### config.mk
export PLATFORM = asap7
export DESIGN_NAME = vend_controller
export DESIGN_NICKNAME = d
export VERILOG_FILES = /design/src/rtl/vend_controller.sv
export SDC_FILE = /design/constraint.sdc
export NUM_CORES = 1
export LEC_CHECK = 0
export BUFFER_PORTS_ARGS = -buffer_cell BUFx4_ASAP7_75t_R
export CELL_PAD_IN_SITES_DETAIL_PLACEMENT = 1
export CELL_PAD_IN_SITES_GLOBAL_PLACEMENT = 1
export CORE_MARGIN = 1
export CORE_UTILIZATION = 48
export CORNER = TC
export CTS_BUF_LIST = BUFx8_ASAP7_75t_R
export DETAILED_ROUTE_END_ITERATION = 8
export PLACE_DENSITY = 0.88
export SLEW_MARGIN = 10
export SYNTH_ARGS = -nofsm -noshare
export SYNTH_HDL_FRONTEND = slang
export SYNTH_SLANG_ARGS = --single-unit
### constraint.sdc
# times in ps, capacitances in fF
create_clock -name clk -period 485 [get_ports clk]
set_input_delay 48.5 -clock clk [delete_from_list [all_inputs] [get_ports clk]]
set_output_delay 48.5 -clock clk [all_outputs]
set_load 2 [all_outputs]
### src/rtl/vend_controller.sv
// Vending machine sequencer: accumulates coin credit, requests a vend at PRICE,
// then pays out change one coin at a time over a req/ack hopper handshake.
module vend_controller #(
    parameter int PRICE    = 100,
    parameter int CREDIT_W = 8
) (
    input  logic                clk,
    input  logic                reset,
    input  logic                valid,
    input  logic                nickel,
    input  logic                dime,
    input  logic                quarter,
    input  logic                cancel,
    input  logic                vend_ack,
    input  logic                coin_out_ack,
    output logic                vend_req,
    output logic                coin_out_req,
    output logic [1:0]          coin_out_type,
    output logic [CREDIT_W-1:0] credit,
    output logic                coin_reject,
    output logic                busy
);

    typedef enum logic [1:0] {ACCEPT, VEND, CHANGE, GAP} state_t;

    localparam logic [1:0] COIN_NONE    = 2'b00;
    localparam logic [1:0] COIN_NICKEL  = 2'b01;
    localparam logic [1:0] COIN_DIME    = 2'b10;
    localparam logic [1:0] COIN_QUARTER = 2'b11;

    localparam logic [CREDIT_W-1:0] PRICE_C = CREDIT_W'(PRICE);
    localparam logic [CREDIT_W:0]   PRICE_X = (CREDIT_W + 1)'(PRICE);
    localparam logic [CREDIT_W-1:0] C5      = CREDIT_W'(5);
    localparam logic [CREDIT_W-1:0] C10     = CREDIT_W'(10);
    localparam logic [CREDIT_W-1:0] C25     = CREDIT_W'(25);

    state_t                state, state_n;
    logic [CREDIT_W-1:0]   credit_n;
    logic [CREDIT_W:0]     sum, total;
    logic                  vend_req_n, coin_out_req_n, coin_reject_n, busy_n;
    logic [1:0]            coin_out_type_n;

    function automatic logic [1:0] denom(input logic [CREDIT_W-1:0] c);
        if (c >= C25)      return COIN_QUARTER;
        else if (c >= C10) return COIN_DIME;
        else               return COIN_NICKEL;
    endfunction

    function automatic logic [CREDIT_W-1:0] coin_value(input logic [1:0] t);
        case (t)
            COIN_QUARTER: return C25;
            COIN_DIME:    return C10;
            default:      return C5;
        endcase
    endfunction

    // One extra bit so credit + sum cannot wrap before the PRICE compare.
    always_comb begin
        sum = '0;
        if (valid) begin
            if (nickel)  sum = sum + {1'b0, C5};
            if (dime)    sum = sum + {1'b0, C10};
            if (quarter) sum = sum + {1'b0, C25};
        end
        total = {1'b0, credit} + sum;
    end

    always_comb begin
        state_n       = state;
        credit_n      = credit;
        coin_reject_n = (state != ACCEPT) && (sum != '0);
        case (state)
            ACCEPT: begin
                credit_n = total[CREDIT_W-1:0];
                if (total >= PRICE_X)
                    state_n = VEND;
                else if (cancel && total != '0)
                    state_n = CHANGE;
            end
            VEND: begin
                if (vend_ack) begin
                    credit_n = credit - PRICE_C;
                    state_n  = (credit == PRICE_C) ? ACCEPT : CHANGE;
                end
            end
            CHANGE: begin
                if (coin_out_ack) begin
                    credit_n = credit - coin_value(coin_out_type);
                    state_n  = GAP;
                end
            end
            GAP:     state_n = (credit != '0) ? CHANGE : ACCEPT;
            default: state_n = ACCEPT;
        endcase

        // Outputs are derived from the next state so they register alongside it.
        vend_req_n      = (state_n == VEND);
        coin_out_req_n  = (state_n == CHANGE);
        coin_out_type_n = (state_n == CHANGE) ? denom(credit_n) : COIN_NONE;
        busy_n          = (state_n != ACCEPT);
    end

    always_ff @(posedge clk or posedge reset) begin
        if (reset) begin
            state         <= ACCEPT;
            credit        <= '0;
            vend_req      <= 1'b0;
            coin_out_req  <= 1'b0;
            coin_out_type <= COIN_NONE;
            coin_reject   <= 1'b0;
            busy          <= 1'b0;
        end else begin
            state         <= state_n;
            credit        <= credit_n;
            vend_req      <= vend_req_n;
            coin_out_req  <= coin_out_req_n;
            coin_out_type <= coin_out_type_n;
            coin_reject   <= coin_reject_n;
            busy          <= busy_n;
        end
    end

endmodule
After elaboration in Yosys (flattened, before gate mapping)
Cells that the tools add are included.
W data, S select, Z words.
{"block": "word_totals", "ff_bits": 16, "out_inout_bits": 14, "inputBits": 9}
{"block": "op_classes", "n_eq_ne": 8, "add_sub_neg": 5, "n_lt_le_gt_ge": 3, "n_reduce_logical": 8, "mux": 22}
{"operator": "$mux W9", "n": 5}
{"operator": "$mux W8", "n": 4}
{"operator": "$pmux W8 S3", "n": 1}
{"operator": "$mux W2", "n": 9}
{"operator": "$reduce_bool A9 Y1", "n": 2}
{"operator": "$eq A2 B2 Y1 const B", "n": 5}
{"operator": "$pmux W5 S2", "n": 1}
{"operator": "$add A8 B9 Y9", "n": 1}
{"operator": "$add A9 B4 Y9 const B", "n": 1}
{"operator": "$add A9 B5 Y9 const B", "n": 1}
{"operator": "$ge A9 B7 Y1 const B", "n": 1}
{"operator": "$eq A8 B7 Y1 const B", "n": 1}
{"operator": "$ge A8 B4 Y1 const B", "n": 1}
{"operator": "$ge A8 B5 Y1 const B", "n": 1}
{"operator": "$pmux W2 S4", "n": 1}
{"operator": "$reduce_bool A8 Y1", "n": 1}
{"operator": "$sub A8 B7 Y8 const B", "n": 1}
{"operator": "$sub A8 B8 Y8", "n": 1}
{"operator": "$eq A2 B1 Y1 const B", "n": 2}
{"operator": "$reduce_bool A2 Y1", "n": 2}
{"operator": "$mux W3", "n": 1}
{"operator": "$logic_and A1 B1 Y1", "n": 2}
{"operator": "$logic_not A2 Y1", "n": 1}

Longest topological paths before layout
Gate-level depths: netlist of run 1.
{"block": "depth", "ltp_word": 16, "depth_mapped": 14, "mapped_depth_nobuf": 13}

Least setup slack after synthesis of run 1
No wires, ideal clock.
{"block": "synth_path", "path_type": "flip-flop to flip-flop", "from": "reg coin_out_type[1]", "to": "reg coin_out_type[0]", "path_slack_ps": 41.8, "synth_period_minus_slack_ps": 443.2, "arrival_ps": 434.6, "stages_incl_launch_ff": 13, "cell_sequence": "DFFASRHQNx1 -> INVx2 -> AO21x1 -> NAND2x1 -> FAx1 -> OA21x2 -> OA211x2 -> OA21x2 -> AND3x1 -> XNOR2x2 -> OA222x2 -> OR4x1 -> OA211x2"}
{"block": "synth_between", "elab_chain_len": 11, "elab_cells_between_ends": 13, "classes_between": "add/sub: 1; order compare: 2; eq/ne: 2; mux: 8"}
{"item": "from (decl)", "line_no": "18", "rtl": "output logic [1:0] coin_out_type,"}
{"item": "from (signal assigned)", "line_no": "117", "rtl": "coin_out_type <= coin_out_type_n;"}
{"item": "$eq A2 B2 Y1", "line_no": "50", "rtl": "case (t)"}
{"item": "$pmux W5 S2 (*)", "line_no": "50"}
{"item": "$mux W8 (*)", "line_no": "87", "rtl": "if (coin_out_ack) begin"}
{"item": "$mux W8 (*)", "line_no": "72", "rtl": "case (state)"}
{"item": "$sub A8 B8 Y8 (*)", "line_no": "88", "rtl": "credit_n = credit - coin_value(coin_out_type);"}
{"item": "$mux W8 (*)", "line_no": "87"}
{"item": "$pmux W8 S3 (*)", "line_no": "72"}
{"item": "named net credit_n[7]", "line_no": "38", "rtl": "logic [CREDIT_W-1:0] credit_n;"}
{"item": "$ge A8 B4 Y1", "line_no": "45", "rtl": "else if (c >= C10) return COIN_DIME;"}
{"item": "$mux W2", "line_no": "45"}
{"item": "$mux W2 (*)", "line_no": "44", "rtl": "if (c >= C25) return COIN_QUARTER;"}
{"item": "$mux W2 (*)", "line_no": "99", "rtl": "coin_out_type_n = (state_n == CHANGE) ? denom(credit_n) : COIN_NONE;"}
{"item": "named net coin_out_type_n[0]", "line_no": "41", "rtl": "logic [1:0] coin_out_type_n;"}
Mark *: on every way through the listed nets, which the timed path passes. The rest lies on a longest branch. The select of a mux whose other input is x is not followed.

Final worst setup path of run 1
Same ends and word-level chain as after synthesis.

==> results of run 1 <==
## power by group
group          total, uW  internal (uW)  switching [uW]  leakage (uW)
logic                323            165             158        0.0210
registers           82.3           57.0            25.4       0.00291
clock network       41.9           27.9            14.0      0.000955
## cell usage after synthesis
cell          n
AND2x2       16
AND3x1       13
AND3x2        1
AND4x1        5
AND5x1        1
AO211x2       1
AO21x1       16
AO221x1       3
AO32x1        5
AO33x2        1
AOI211x1      3
AOI21x1       7
AOI22x1       2
BUFx2        16
BUFx3         1
BUFx4f        1
BUFx6f        3
DFFASRHQNx1  16
FAx1          2
INVx1        24
INVx2         3
MAJx2         2
NAND2x1      16
NAND2x2       1
NAND3x1       1
NOR2x1        5
OA211x2      12
OA21x2       18
OA222x2       1
OA22x2        1
OA31x2        2
OAI21x1       9
OAI22x1       1
OR2x2         6
OR3x1         7
OR4x1         3
OR5x1         2
TIEHIx1       1
XNOR2x1       1
XNOR2x2      14
XOR2x2        4
## cells by family after synthesis
kind of cell             after synthesis
AO/OA/AOI/OAI                         82
AND/OR/NAND/NOR                       77
buffers and inverters                 48
XOR/XNOR                              19
flip-flops                            16
adder cells (fa/ha/maj)                4
other                                  1
## final timing paths
| kind | slack, ps | end | startpoint |
|---|---|---|---|
| max in group asynchronous | 415 | credit[3] | reset |
| max reg2reg | 33 | coin_out_type[0] | coin_out_type[1] |
| min | 44 | credit[6] | reset |
| min in group clk | 47 | coin_reject | valid |
| min reg2reg | 95 | vend_req | state[0] |
| max | 33 | coin_out_type[0] | coin_out_type[1] |
## critical path: stages (launching register included)
cell	delay [ps]
DFFASRHQNx1	68
INVx2	27
AO21x1	31
NAND2x1	16
FAx1	42
OA21x2	35
OA211x2	25
OA21x2	30
AND3x1	28
XNOR2x2	36
OA222x2	32
OR4x1	42
OA211x2	33
## routing by layer
layer  up-vias  track usage [%]  routed length (um)
M2        1330             20.9                 254
M6           0                0                   0
M7           -                0                   0
M1         899                -                   -
M4          17             1.41                  65
M3         134             17.9                 346
M5           0             1.39                  15
## final cells by class
cell class	count	area, sq um
Tap cell	56	1.63
Timing Repair Buffer	29	2.86
Inverter	27	1.22
Fill cell	442	25.2
Tie cell	16	0.700
Clock buffer	4	0.700
Multi-Input combinational cell	182	20.4
Sequential cell	16	6.07
## per-stage QoR
step           hold WS [ps]  instance area, sq um  cells  total power (uW)
6_report               44.1                  33.6    330               448
5_1_grt                47.8                  33.6    330               463
4_1_cts                44.8                  33.6    330               448
2_1_floorplan          59.8                  30.2    262               353
3_5_place_dp           93.1                  32.9    326               404
3_3_place_gp           92.8                  32.9    326               400
## sequential cells by signal, indices dropped and copies added, names as in the netlist
| signal | count |
|---|---|
| state | 2 |
| coin_out_req | 1 |
| vend_req | 1 |
| credit | 8 |
| coin_reject | 1 |
| busy | 1 |
| coin_out_type | 2 |
==> reports/metrics.cfg, run 1 <==
[timing]
fmax_mhz = 2210
fin_worst_skew_ps = 1.22
drv_slew = 0
tightest_slew_ps = 141
setup_slack_ps = 33.0
setup_violations = 0
tns_ps = 0
relSlewSlack_pct = 55.8
period_share_pct = 93.2
min_period_ps = 452
hold_viol_final = 0
rsz0062_at_grt = no

[synthesis]
synth_area_leaders = DFFASRHQNx1 21%, XNOR2x2 7.6%, OA21x2 6.2%
yosysWarnings = 1
synthAdderAreaFrac_pct = 2.27
synth_area_per_cell_sq_um = 0.120
synthCells = 247
synth_comb_area_leader = compound AO/OA/AOI/OAI gates
synth-compound-area-share_pct = 32.5
synth-seq-area-share_pct = 20.5
synth_area_leader_cell = DFFASRHQNx1
synth_xor_area_share_pct = 10.3
synth-seq-cells = 16
synth_top_area_share_pct = 20.5
synth.distinct_cells = 41
synthSimpleGateAreaFrac_pct = 24.0
synth_area_sq_um = 29.6

[clock_network]
cts_max_path_buffers = 2
insertion_delay_ps = 44
cts_made_buffers = 3
htree_levels = 1
cts.sinks = 16
cts_setup_buffers = 0
cts-resized-gates = 0
ctsHoldBuffers = 0
path_clk_slew_ps = 14
root_buffer = BUFx8
cts_tree = done

[floorplan]
die_h_um = 9.85
row_count = 28
die-area_sq_um = 97.0
die_x_um = 9.85
io_pins = 23
initial_core_util_pct = 50.3
core_sq_um = 58.8

[power]
peakVddDrop_mv = 3.40
p_leak_uw = 0.0248
power.density_nw_per_um2 = 13300

[setup_path]
startpoint_type = register
worstSetupEndpointType = register
rr_worst_depth = 12
crit_arrival_ps = 492
cp_max_fo = 7
crit_required_ps = 525
critPathKind = register to register

[detailed_routing]
ant_nets = 0
dr.pass1.iters = 4
drc = 0
post_drt_wl_per_cell_um = 2.07
wl_um = 682
vias = 2380
post_drt_via_cell_ratio = 7.21
drt_iter0_markers = 90

[run]
drv_cap = 0

[global_route]
grt_max_degree = 20
track_usage_pct = 8.66
grt_pass1_wl_um = 1100
grt-ovfl-total = 0
grt_pass1_vias = 2234

[final_layout]
final_cell_mix = 24 x INVx1, 22 x BUFx4, 18 x OA21x2
synthToLayoutAreaGrowth_pct = 13.7
insertedDiodeCount = 0
drive_gt1_share_pct = 42.3
final_util_pct = 57.2
nets = 286
layout_commonest_cell = INVx1

[outcome]
status = complete, no violations

[placement]
preCtsSetupSlack_ps = 22.5
place.port_buffers = 22
place.gp.congestion = 0.561
dpl.hpwl_um = 530

[hold_path]
hold_path.class = input pin to async pin

(Power assumes the default switching activity.)
==> run 2: changes to the inputs <==
Settings changed: CORE_UTILIZATION 48 to 45, PLACE_DENSITY 0.88 to 0.83.
==> reports/metrics.cfg, run 2 (synthesis gave the netlist of run 1 again) <==
[outcome]
status = complete, no violations

[setup_path]
startpoint_type = register
crit_arrival_ps = 491  ; about the same
critPathKind = register to register
worstSetupEndpointType = register
rr_worst_depth = 12  ; unchanged
r2r_slack_ps = 34  ; about the same
r2r_start = coin_out_type[1]
path_delay_family = compound AO/OA/AOI/OAI gates
crit_chain = INVx2 -> AO21x1 -> NAND2x1 -> FAx1 -> OA21x2 -> OA211x2 -> OA21x2 -> AND3x1 -> XNOR2x2 -> OA222x2 -> OR4x1 -> OA211x2
path_buf_inv = 1  ; unchanged
crit_required_ps = 525  ; about the same
reg2reg_to = coin_out_type[1]
max_stage_delay_ps = 68  ; about the same
slowest_stage = DFFASRHQNx1
cp_max_fo = 7  ; unchanged

[clock_network]
cts-resized-gates = 0  ; unchanged
cts.sinks = 16  ; unchanged
root_buffer = BUFx8
cts_tree = done
path_clk_slew_ps = 16  ; +2 ps
insertion_delay_ps = 46  ; +2 ps
cts_setup_buffers = 0  ; unchanged
htree_levels = 1  ; unchanged
cts_max_path_buffers = 2  ; unchanged
ctsHoldBuffers = 0  ; unchanged
cts_made_buffers = 3  ; unchanged

[placement]
dpl.hpwl_um = 532  ; +0.34%
place.port_buffers = 22  ; unchanged
place.gp.congestion = 0.548  ; -2.4%
preCtsSetupSlack_ps = 28.4  ; +5.90 ps

[detailed_routing]
post_drt_via_cell_ratio = 7.28  ; +0.98%
vias = 2418  ; +1.6%
m4_wirelength_um = 57  ; -12%
drt-m2-wl_um = 262  ; +3.1%
dr_wl_m3_um = 352  ; +1.7%
dr.pass1.iters = 4  ; unchanged
drt_iter0_markers = 89  ; -1.1%
drc = 0  ; unchanged
wl_um = 688  ; +0.88%
post_drt_wl_per_cell_um = 2.07  ; +0.27%
ant_nets = 0  ; unchanged

[power]
p_switching_uw = 197  ; about the same
power.density_nw_per_um2 = 13300  ; -0.21%
finalPower_uw = 448  ; about the same
p_int_uw = 250  ; about the same
pwr-share-comb_pct = 72.4  ; +0.2 points
p_leak_uw = 0.0248  ; unchanged
p_seq_share_pct = 18.2  ; -0.2 points
clock_power_share_pct = 9.4  ; about the same
netSwitchingFraction_pct = 44.1  ; about the same
peakVddDrop_mv = 2.90  ; -15%

[final_layout]
nFillCells = 476  ; +7.7%
reg.largest.list = credit x8, coin_out_type x2, state x2
final_cell_mix = 24 x INVx1, 22 x BUFx4, 18 x OA21x2
layout_commonest_cell = INVx1
final_util_pct = 53.5  ; -3.7 points
drive_gt1_share_pct = 42.3  ; unchanged
largest_register_ffs = 8  ; unchanged
insertedDiodeCount = 0  ; unchanged
synthToLayoutAreaGrowth_pct = 13.8
nets = 286  ; unchanged
max_flop_register = credit

[hold_path]
hold_path.class = input pin to async pin

[timing]
tightest_slew_ps = 144  ; +2.47 ps
min_period_ps = 451  ; -1.15 ps
rsz0062_at_grt = no
setup_slack_ps = 34.2  ; +1.15 ps
fin_worst_skew_ps = 3.20  ; +1.98 ps
whs_ps = 42.1  ; -2.04 ps
drv_slew = 0  ; unchanged
period_share_pct = 93.0  ; -0.24 points
hold_viol_final = 0  ; unchanged
relSlewSlack_pct = 55.0  ; -0.77 points
setup_violations = 0  ; unchanged
fmax_mhz = 2220  ; +0.26%
tns_ps = 0  ; unchanged

[floorplan]
core_sq_um = 63.0  ; +7.2%
row_count = 29  ; +3.6%
die_h_um = 10.1  ; +2.6%
io_pins = 23  ; unchanged
die_x_um = 10.1  ; +2.6%
initial_core_util_pct = 47.0  ; -3.4 points
die-area_sq_um = 102  ; +5.3%

[global_route]
grt-ovfl-total = 0  ; unchanged
track_usage_pct = 8.27  ; -0.39 points
grt_pass1_wl_um = 1080  ; -2.0%
grt_max_degree = 20  ; unchanged
grt_pass1_vias = 2218  ; -0.72%

[run]
drv_cap = 0  ; unchanged

run 2: layer usage:
metal	part of all wire, %	global-route usage [%]	vias to the layer above
M7	0	0	-
M6	0	0	0
M5	2.2	1.39	0
M4	8.3	1.74	19
M3	51	17.8	165
M2	38	18.8	1336
M1	-	-	898
run 2: layout make-up:
cell class | instances | area [sq um] | share of cell area, %
inverter | 27 | 1.22 | 3.64
clock buffer | 4 | 0.700 | 2.08
multi-input combinational | 182 | 20.4 | 60.7
timing repair buffer | 29 | 2.86 | 8.48
sequential | 16 | 6.07 | 18.0
tap | 58 | 1.69 | 5.02
tie | 16 | 0.700 | 2.08
run 2: worst max-delay path by stage:
stage          slack (ps)             start  cells after the start          endpoint
6_report               34  coin_out_type[1]                     12  coin_out_type[1]
3_5_place_dp           28           quarter                     12  coin_out_type[0]
4_1_cts                36  coin_out_type[1]                     12  coin_out_type[1]
5_1_grt                23  coin_out_type[1]                     12  coin_out_type[0]
2_1_floorplan          42  coin_out_type[1]                     12  coin_out_type[0]
3_3_place_gp           37           quarter                     12  coin_out_type[0]
run 2: power groups by stage:
stage                     registers (uW)  clock network (uW)  logic, uW
after global routing                82.8                43.3        336
final                               81.4                42.1        324
after CTS                           81.4                42.2        324
after floorplan                     69.6                   0        284
after global placement              81.9                   0        319
after detailed placement            82.2                   0        322
run 2: metrics by stage:
stage	cells	instance area, sq um
5_1_grt	332	33.7
4_1_cts	332	33.7
3_3_place_gp	328	33.0
6_report	332	33.7
3_5_place_dp	328	33.0
2_1_floorplan	262	30.2
run 2: worst register-to-register path: stages (launching register included):
cell         delay (ps)
DFFASRHQNx1          68
INVx2                28
AO21x1               31
NAND2x1              15
FAx1                 43
OA21x2               35
OA211x2              25
OA21x2               28
AND3x1               29
XNOR2x2              36
OA222x2              33
OR4x1                43
OA211x2              34
==> run 3: changes to the inputs <==
Settings changed: ABC_AREA from default to 1, PLACE_DENSITY 0.83 to 0.84.
==> reports/metrics.cfg, run 3 <==
[timing]
rsz0062_at_grt = no
setup_violations = 0  ; unchanged
fin_worst_skew_ps = 1.44  ; -1.76 ps
tns_ps = 0  ; unchanged
min_period_ps = 431  ; -19.7 ps
hold_viol_final = 0  ; unchanged
period_share_pct = 88.9  ; -4.1 points
fmax_mhz = 2320  ; +4.6%
tightest_slew_ps = 134  ; -9.56 ps
drv_slew = 0  ; unchanged
relSlewSlack_pct = 58.0  ; +3.0 points

[setup_path]
worstSetupEndpointType = register
cp_max_fo = 6  ; -1
path_delay_family = simple AND/OR/NAND/NOR gates
rr_worst_depth = 15  ; +3
worstSetupPathDepth = 15  ; +3
critPathKind = register to register
crit_required_ps = 522  ; -3 ps
reg2reg_to = coin_out_type[1]
slowest_stage = DFFASRHQNx1
crit_arrival_ps = 468  ; -23 ps
max_stage_delay_ps = 80  ; +12 ps
startpoint_type = register
path_buf_inv = 3  ; +2
r2r_start = coin_out_type[1]
r2r_slack_ps = 54  ; +20 ps
crit_chain = INVx1 -> NAND2x1 -> NAND2x1 -> NAND2x1 -> FAx1 -> NOR2x1 -> AO21x1 -> AOI22x1 -> OAI21x1 -> AOI21x1 -> INVx1 -> AOI21x1 -> INVx1 -> NOR3x1 -> NOR3x1
crit_path_start = coin_out_type[1]

[global_route]
grt_pass1_wl_um = 1110  ; +2.9%
grt_pass1_vias = 2137  ; -3.7%
grt_max_degree = 17  ; -15%
grt-ovfl-total = 0  ; unchanged
track_usage_pct = 8.06  ; -0.21 points

[final_layout]
fin_area_sq_um = 34.8  ; +3.4%
multi_input_area_sq_um = 20.9  ; +2.4%
synthToLayoutAreaGrowth_pct = 12.9
nFillCells = 506  ; +6.3%
layout_commonest_cell = INVx1
insertedDiodeCount = 0  ; unchanged
reg.largest.list = credit x8, coin_out_type x2, state x2
final_cell_mix = 45 x INVx1, 24 x AOI21x1, 23 x OAI21x1, 22 x BUFx4, 21 x NAND2x1
drive_gt1_share_pct = 29.6  ; -13 points
nets = 307  ; +7.3%
largest_register_ffs = 8  ; unchanged
max_flop_register = credit
final_util_pct = 52.4  ; -1.1 points
ff_latch_area_sq_um = 6.07  ; unchanged

[hold_path]
hold_path.class = input pin to async pin

[run]
drv_cap = 0  ; unchanged

[floorplan]
die_x_um = 10.3  ; +1.7%
core_sq_um = 66.5  ; +5.5%
io_pins = 23  ; unchanged
die_h_um = 10.3  ; +1.7%
row_count = 30  ; +3.4%
die-area_sq_um = 106  ; +3.4%
initial_core_util_pct = 46.4  ; -0.58 points

[synthesis]
synth_top_flop_cell = DFFASRHQNx1
async_flop_share_pct = 100  ; unchanged
synth_top_area_share_pct = 19.7  ; -0.83 points
post_synth_most_frequent_cells = 45 x INVx1, 24 x AOI21x1, 23 x OAI21x1
synth-seq-cells = 16  ; unchanged
synth_area_leader_cell = DFFASRHQNx1
synth-seq-area-share_pct = 19.7  ; -0.83 points
synth.distinct_cells = 33  ; -20%
synth_area_per_cell_sq_um = 0.116  ; -2.8%
synthCells = 265  ; +7.3%
yosysWarnings = 1  ; unchanged
synth_area_leaders = DFFASRHQNx1 20%, AOI21x1 9.1%, OAI21x1 8.7%
synth.most_common_cell = INVx1
synth_area_sq_um = 30.8  ; +4.2%

[detailed_routing]
dr.pass1.iters = 3  ; -1
wl_um = 669  ; -2.8%
ant_nets = 0  ; unchanged
vias = 2240  ; -7.4%
drc = 0  ; unchanged
drt_iter0_markers = 21  ; -76%
post_drt_wl_per_cell_um = 1.89  ; -8.8%
post_drt_via_cell_ratio = 6.33  ; -13%

[clock_network]
cts-resized-gates = 0  ; unchanged
ctsHoldBuffers = 0  ; unchanged
root_buffer = BUFx8
cts_setup_buffers = 0  ; unchanged
cts_max_path_buffers = 2  ; unchanged
cts.sinks = 16  ; unchanged
insertion_delay_ps = 43  ; -2 ps
path_clk_slew_ps = 13  ; -4 ps
htree_levels = 1  ; unchanged
cts_made_buffers = 3  ; unchanged
cts_tree = done

[placement]
place.gp.congestion = 0.555  ; +1.4%
dpl.hpwl_um = 558  ; +4.9%
place.port_buffers = 22  ; unchanged
placed_area_sq_um = 34.3  ; +4.0%

[outcome]
status = complete, no violations

[power]
peakVddDrop_mv = 2.22  ; -23%
p_leak_uw = 0.0245  ; -1.5%
power.density_nw_per_um2 = 14600  ; +9.6%
finalPower_uw = 507  ; +13%

## run 3: cell count changes in the layout (fill, tap and decap cells not counted), moves of 5 or more
cell / delta
AO21x1: -6
AOI21x1: +17
BUFx3: -7
INVx1: +21
INVx2: +5
NAND2x1: +5
NOR2x1: +9
NOR3x1: +6
OA211x2: -10
OA21x2: -10
OAI21x1: +14
OR2x2: -5
XNOR2x2: -12
XOR2x2: +12
## run 3: metrics by stage
stage	instances	hold slack [ps]	setup slack, ps
final	354	43.6	53.8
after global routing	354	45.4	29.8
after CTS	354	44.3	55.0
after detailed placement	351	91.9	47.2
after global placement	351	90.8	54.6
after floorplan	280	59.8	84.7
## run 3: final cells by class
type                            instances  share of cell area (%)
Multi-Input combinational cell        182                    60.1
Tie cell                               16                    2.01
Timing Repair Buffer                   22                    6.45
Clock buffer                            3                    1.51
Sequential cell                        16                    17.4
Tap cell                               60                    5.03
Inverter                               55                    7.50
## run 3: report_power, final
group          internal, uW  total (uW)  switching, uW  leakage [uW]
sequential             61.5        97.4           35.9       0.00286
combinational           165         377            212        0.0209
clock                  21.0        32.8           11.8      0.000716
total                   248         507            260        0.0245
## run 3: kinds of logic (layout without fill, tap and decap cells)
logic type | Yosys count | count (layout) | share of synthesized area [%]
xor+xnor | 18 | 18 | 9.36
compound gates | 72 | 72 | 26.6
other cells | 1 | 16 | 0.142
buf+inv | 66 | 80 | 12.3
simple gates | 90 | 90 | 30.6
fa+ha+maj | 2 | 2 | 1.32
flops | 16 | 16 | 19.7
## run 3: metal layers
layer	part of all wire, %	GRT usage (%)	wire length [um]
M2	41	19.6	274
M3	51	16.7	341
M4	6.4	1.24	43
M5	1.5	1.32	10
M6	0	0	0
M7	0	0	0
## run 3: worst register-to-register path, delay by kind of cell, from the launching register on
kind            cells  stage delay [ps]
compound gates      5              104
fa+ha+maj           1               58
buf+inv             3               65
flops               1               80
simple gates        6              118
## run 3: worst max path at each step
| stage | slack [ps] | end |
|---|---|---|
| after floorplan | 85 | coin_out_type[0] |
| after global placement | 55 | coin_out_type[0] |
| after detailed placement | 47 | busy |
| after CTS | 55 | coin_out_type[1] |
| after global routing | 30 | coin_out_type[1] |
| final | 54 | coin_out_type[1] |
